**src/rtl/simmem_multi_id_message_bank.sv**
```systemverilog
// Shared-pool message bank keeping a per-ID FIFO as linked lists of entries.
// Optional same-cycle in->out bypass for an empty ID: define SIMMEM_BANK_BYPASS_EN.
module simmem_multi_id_message_bank #(
  parameter int MessageWidth  = 64,
  parameter int TotalCapacity = 32,
  parameter int IDWidth       = 2
) (
  input  logic                               clk_i,
  input  logic                               rst_ni,
  input  logic                               in_valid_i,
  output logic                               in_ready_o,
  input  logic [IDWidth-1:0]                 in_id_i,
  input  logic [MessageWidth-1:0]            in_data_i,
  input  logic [IDWidth-1:0]                 out_id_i,
  output logic                               out_valid_o,
  input  logic                               out_ready_i,
  output logic [MessageWidth-1:0]            out_data_o,
  output logic [$clog2(TotalCapacity):0]     occupancy_o
);

  localparam int PtrW   = $clog2(TotalCapacity);
  localparam int CntW   = PtrW + 1;
  localparam int NumIds = 2 ** IDWidth;

  logic [MessageWidth-1:0]  data_q  [TotalCapacity];
  logic [PtrW-1:0]          next_q  [TotalCapacity];
  logic [TotalCapacity-1:0] valid_q, valid_d;
  logic [PtrW-1:0]          head_q  [NumIds];
  logic [PtrW-1:0]          head_d  [NumIds];
  logic [PtrW-1:0]          tail_q  [NumIds];
  logic [PtrW-1:0]          tail_d  [NumIds];
  logic [CntW-1:0]          len_q   [NumIds];
  logic [CntW-1:0]          len_d   [NumIds];
  logic [CntW-1:0]          occ_q, occ_d;

  logic [PtrW-1:0] alloc;
  logic            allocFound;
  logic [PtrW-1:0] outHead;
  logic [CntW-1:0] outLen;
  logic [CntW-1:0] inLen;
  logic            storedValid;
  logic            bypass;
  logic            inFire;
  logic            outFire;
  logic            store;
  logic            sameId;
  logic            linkTail;

  // Lowest free entry, from registered valid bits only.
  always_comb begin
    alloc      = '0;
    allocFound = 1'b0;
    for (int i = 0; i < TotalCapacity; i++) begin
      if (!valid_q[i] && !allocFound) begin
        alloc      = PtrW'(i);
        allocFound = 1'b1;
      end
    end
  end

  assign in_ready_o  = ~&valid_q;
  assign outHead     = head_q[out_id_i];
  assign outLen      = len_q[out_id_i];
  assign inLen       = len_q[in_id_i];
  assign storedValid = (outLen != '0);
  assign inFire      = in_valid_i & in_ready_o;
  assign outFire     = storedValid & out_ready_i;

`ifdef SIMMEM_BANK_BYPASS_EN
  // rst_ni gating keeps outputs at their reset values while reset is held.
  assign bypass = rst_ni & inFire & out_ready_i & ~storedValid & (in_id_i == out_id_i);
`else
  assign bypass = 1'b0;
`endif

  assign store       = inFire & ~bypass;
  assign sameId      = outFire & (out_id_i == in_id_i);
  assign linkTail    = store & ~((inLen == '0) || ((inLen == CntW'(1)) && sameId));
  assign out_valid_o = storedValid | bypass;
  assign occupancy_o = occ_q;

  always_comb begin
    out_data_o = '0;
    if (storedValid) begin
      out_data_o = data_q[outHead];
    end else if (bypass) begin
      out_data_o = in_data_i;
    end
  end

  // Release advances the head first; a store into an emptying list then overrides it.
  always_comb begin
    valid_d = valid_q;
    head_d  = head_q;
    tail_d  = tail_q;
    if (outFire) begin
      valid_d[outHead]  = 1'b0;
      head_d[out_id_i]  = next_q[outHead];
    end
    if (store) begin
      valid_d[alloc]   = 1'b1;
      tail_d[in_id_i]  = alloc;
      if (!linkTail) begin
        head_d[in_id_i] = alloc;
      end
    end
    for (int i = 0; i < NumIds; i++) begin
      len_d[i] = len_q[i]
               + {{(CntW-1){1'b0}}, (store && (in_id_i == IDWidth'(i)))}
               - {{(CntW-1){1'b0}}, (outFire && (out_id_i == IDWidth'(i)))};
    end
    occ_d = occ_q + {{(CntW-1){1'b0}}, store} - {{(CntW-1){1'b0}}, outFire};
  end

  always_ff @(posedge clk_i or negedge rst_ni) begin
    if (!rst_ni) begin
      valid_q <= '0;
      occ_q   <= '0;
      for (int i = 0; i < NumIds; i++) begin
        head_q[i] <= '0;
        tail_q[i] <= '0;
        len_q[i]  <= '0;
      end
    end else begin
      valid_q <= valid_d;
      occ_q   <= occ_d;
      head_q  <= head_d;
      tail_q  <= tail_d;
      len_q   <= len_d;
    end
  end

  // Payload and link storage carry no reset; they are only read behind valid state.
  always_ff @(posedge clk_i) begin
    if (store) begin
      data_q[alloc] <= in_data_i;
    end
    if (linkTail) begin
      next_q[tail_q[in_id_i]] <= alloc;
    end
  end

endmodule
```
**config.mk**
```make
export PLATFORM = ihp-sg13g2
export DESIGN_NAME = simmem_multi_id_message_bank
export DESIGN_NICKNAME = d
export VERILOG_FILES = /design/src/rtl/simmem_multi_id_message_bank.sv
export SDC_FILE = /design/constraint.sdc
export NUM_CORES = 2
export LEC_CHECK = 0
export BUFFER_PORTS_ARGS = -buffer_cell sg13g2_buf_2
export CAP_MARGIN = 15
export CORE_MARGIN = 20
export CORE_UTILIZATION = 45
export DETAILED_ROUTE_END_ITERATION = 10
export GPL_TIMING_DRIVEN = 0
export PLACE_DENSITY = 0.59
export SLEW_MARGIN = 20
export SYNTH_ARGS = -nofsm -noshare
export SYNTH_HDL_FRONTEND = slang
export SYNTH_SLANG_ARGS = --single-unit
export TNS_END_PERCENT = 30
```
**constraint.sdc**
```tcl
create_clock -name clk_i -period 4.2 [get_ports clk_i]
set_input_delay 0.42 -clock clk_i [delete_from_list [all_inputs] [get_ports clk_i]]
set_output_delay 0.42 -clock clk_i [all_outputs]
set_load 0.01 [all_outputs]
```
==> flow_metrics.py <==
metrics = {
    "outcome": {
        "outcome": "finished with violations",
        "violations": "max-fanout violations",
    },
    "critical_path": {
        "cp.arrival_ns": 4.28,
        "reg2reg_depth": 19,
        "worst-path-buf-inv": 13,
        "timing.rr.start": "valid_q[13]",
        "path_max_fanout": 8,
        "cpMaxStageDelayCell": "nor4_2",
        "reg2reg_to": "data_q[13][42]",
        "required_ns": 4.55,
        "path_class": "reg -> reg",
        "critical-path-top-delay-family": "buffers and inverters",
        "slowest_delay_ns": 0.47,
        "r2r_slack_ns": 0.27,
        "crit_top_cell": "buf_1",
        "critPathLaunchType": "register",
        "path_cells": "buf_4 -> buf_1 -> nand3_1 -> buf_2 -> or4_1 -> buf_4 -> nor4_2 -> nor2_2 -> buf_8 -> buf_1 -> buf_16 -> buf_1 -> nand3b_1 -> buf_4 -> buf_16 -> buf_2 -> buf_16 -> buf_1 -> mux2_1",
        "end_kind": "register",
    },
    "pwr": {
        "powerDensity_nw_per_um2": 330.4,
        "peakVddDrop_mv": 11.67,
        "p_leak_uw": 14.11,
    },
    "floorplan": {
        "nWellTaps": 0,
        "io_pins": 144,
        "dieArea_um2": 490600,
        "initial_utilization_pct": 45.22,
        "die_width_um": 700.5,
        "num_rows": 174,
        "core_region_area_um2": 434100,
        "fp.dieH_um": 700.5,
    },
    "global_route": {
        "grt_overflow": 0,
        "grt_pass1_wl_mm": 770.1,
        "grtUsagemetal4_pct": 1.374,
        "antenna_found_initial": 56,
        "grt_use_total_pct": 14.91,
        "use_metal2_pct": 33.97,
        "grt_start_max_net_pins": 17,
        "metal3_usage_pct": 24.77,
        "grt_pass1_vias": 71379,
        "busiest_layer": "Metal2",
    },
    "timing": {
        "finalClockSkew_ns": 0.02547,
        "hold_violations": 0,
        "post-route-min-period_ns": 3.927,
        "finalCritPeriodShare_pct": 93.50,
        "setup_viol": 0,
        "rsz0062_at_grt": "no",
        "drv_slew": 0,
        "max_freq_mhz": 254.7,
        "relSlewSlack_pct": 63.68,
        "worst_pin_slew_ns": 0.9106,
        "whs_ns": 0.2076,
        "drv_fanout": 6,
    },
    "synthesis": {
        "syn-cell-area_um2": 196300,
        "yosysUniqueCellTypes": 37,
        "yosysTopAreaCellShare_pct": 57.65,
        "ys_seq_area_share_pct": 57.65,
        "avgSynthCellArea_um2": 28.08,
        "netlist_instances": 6990,
        "synth_seq_cells": 2310,
        "yosys_warnings": 1,
        "ys.flop_type": "dfrbpq_1",
        "synth_area_leaders": "dfrbpq_1 58%, mux2_1 21%, mux4_1 11%, buf_8 1.8%, a22oi_1 1.6%",
        "synth_top_area_cell": "dfrbpq_1",
    },
    "placement": {
        "dp_hpwl_mm": 451.3,
        "place.gp.congestion": 0.4699,
        "place_area_um2": 217900,
        "io_buffers": 74,
    },
    "job": {
        "max_cap_violations": 0,
    },
    "layout": {
        "fin_area_um2": 236900,
        "final_common_cell": "dfrbpq_1",
        "fin_nets": 10405,
        "finish.utilization_pct": 54.58,
        "final_cell_mix": "2310 x dfrbpq_1, 2254 x mux2_1, 2208 x tiehi",
        "area_growth_pct": 20.71,
        "drive_above_1_share_pct": 11.13,
    },
    "clock_network": {
        "numCtsBuffers": 370,
        "clk_pin_slew_worst_paths_ns": 0.03,
        "postCtsSetupBuffers": 0,
        "htreeDepth": 6,
        "clock-root-buffer": "buf_16",
        "cts_buffer_depth": 4,
        "cts_tree": "done",
        "clkLatencyLatePin_ns": 0.49,
        "clkSinkCount": 2310,
    },
    "routing": {
        "wl_mm": 587.4,
        "wl_metal4_mm": 34.70,
        "drt_iter0_drc": 5701,
        "vias": 70102,
        "wl_per_cell_um": 56.55,
        "ant_nets": 0,
        "drc": 0,
        "routed-wl-metal3_mm": 266.0,
        "drtPass1Iterations": 5,
        "vias_per_cell": 6.750,
        "wirelength_metal2_mm": 280.5,
    },
    "hold_path": {
        "hp-class": "in -> reg",
        "holdPathEnd": "data_q[5][23]",
        "min-delay-start": "in_data_i[23]",
        "hold_depth": 2,
    },
}
-- report_power, final --
group          internal (uW)  switching (uW)  total, uW
sequential             34800            1190      36000
clock                  13900            7180      21100
combinational          10500           10700      21300
total                  59200           19100      78300
-- final cells by class --
cell class / instances / area, um^2
Inverter: 41 / 223.2
Clock buffer: 401 / 18190
Sequential cell: 2310 / 113200
Timing Repair Buffer: 764 / 6285
Multi-Input combinational cell: 3725 / 71810
Clock inverter: 1 / 7.258
Antenna cell: 23 / 125.2
Buffer: 913 / 11110
Fill cell: 21570 / 197200
Tie cell: 2208 / 16020
-- sequential cells by signal, summed over array words and instances (netlist names) --
| name | count |
|---|---|
| data_q | 2048 |
| head_q | 20 |
| len_q | 24 |
| next_q | 160 |
| occupancy_o | 6 |
| tail_q | 20 |
| valid_q | 32 |
-- Yosys cell counts (all sizes together), types with 2 or more instances --
cell type and number:
nor2b 15, or2 16, mux4 562, inv 41
and3 7, dfrbpq 2310, a21oi 37, xor2 8
nand2b 23, nand3 27, and2 88, xnor2 26
a221oi 3, nand2 67, o21ai 53, mux2 2254
or3 2, and4 11, nand3b 8, or4 4
a21o 9, nor3 30, buf 913, a22oi 289
nor2 65, nor4 41, nand4 80
-- worst max-delay path by stage --
stage | start | to | slack, ns | cells after the start
2_1_floorplan | out_id_i[1] | out_data_o[62] | 1.89 | 11
3_3_place_gp | out_id_i[1] | out_data_o[0] | 0.36 | 12
3_5_place_dp | out_id_i[1] | out_data_o[43] | -0.71 | 16
4_1_cts | head_q[11] | out_data_o[43] | -0.06 | 15
5_1_grt | head_q[10] | out_data_o[51] | 0.0002 | 15
6_report | valid_q[13] | data_q[13][42] | 0.27 | 19
-- routing by layer --
| metal | vias to the layer above | part of all wire (%) |
|---|---|---|
| Metal1 | 32780 | - |
| Metal2 | 34630 | 48 |
| Metal3 | 2478 | 45 |
| Metal4 | 214 | 5.9 |
| Metal5 | - | 1.0 |
-- what timing repair did --
| action | CTS | global route |
|---|---|---|
| cloned | 0 | 0 |
| resized for setup | 64 | 30 |
| setup endpoints to repair | 67 | 71 |
| endpoints found under the hold margin | 50 | 1 |
| hold buffers | 26 | 1 |
| pin swaps | 1 | 1 |
-- cells by family after synthesis --
kind of cell	synth area share, %
AND/OR/NAND/NOR	2.490
AO/OA/AOI/OAI	2.094
XOR/XNOR	0.2514
multiplexers	31.74
flip-flops	57.65
buffers and inverters	5.763
other	0.003698
-- per-stage QoR --
step / worst slack (ns) / setup TNS, ns / power [uW] / cells
after CTS: -0.06370 / -0.06370 / 78150 / 10361
after global routing: 0.0002407 / 0 / 80190 / 10369
after floorplan: 1.886 / 0 / 48740 / 9197
after detailed placement: -0.7117 / -18.58 / 57300 / 9933
final: 0.2731 / 0 / 78290 / 10386
after global placement: 0.3613 / 0 / 55460 / 9271
Note: power is estimated with default switching activity, not from simulation.
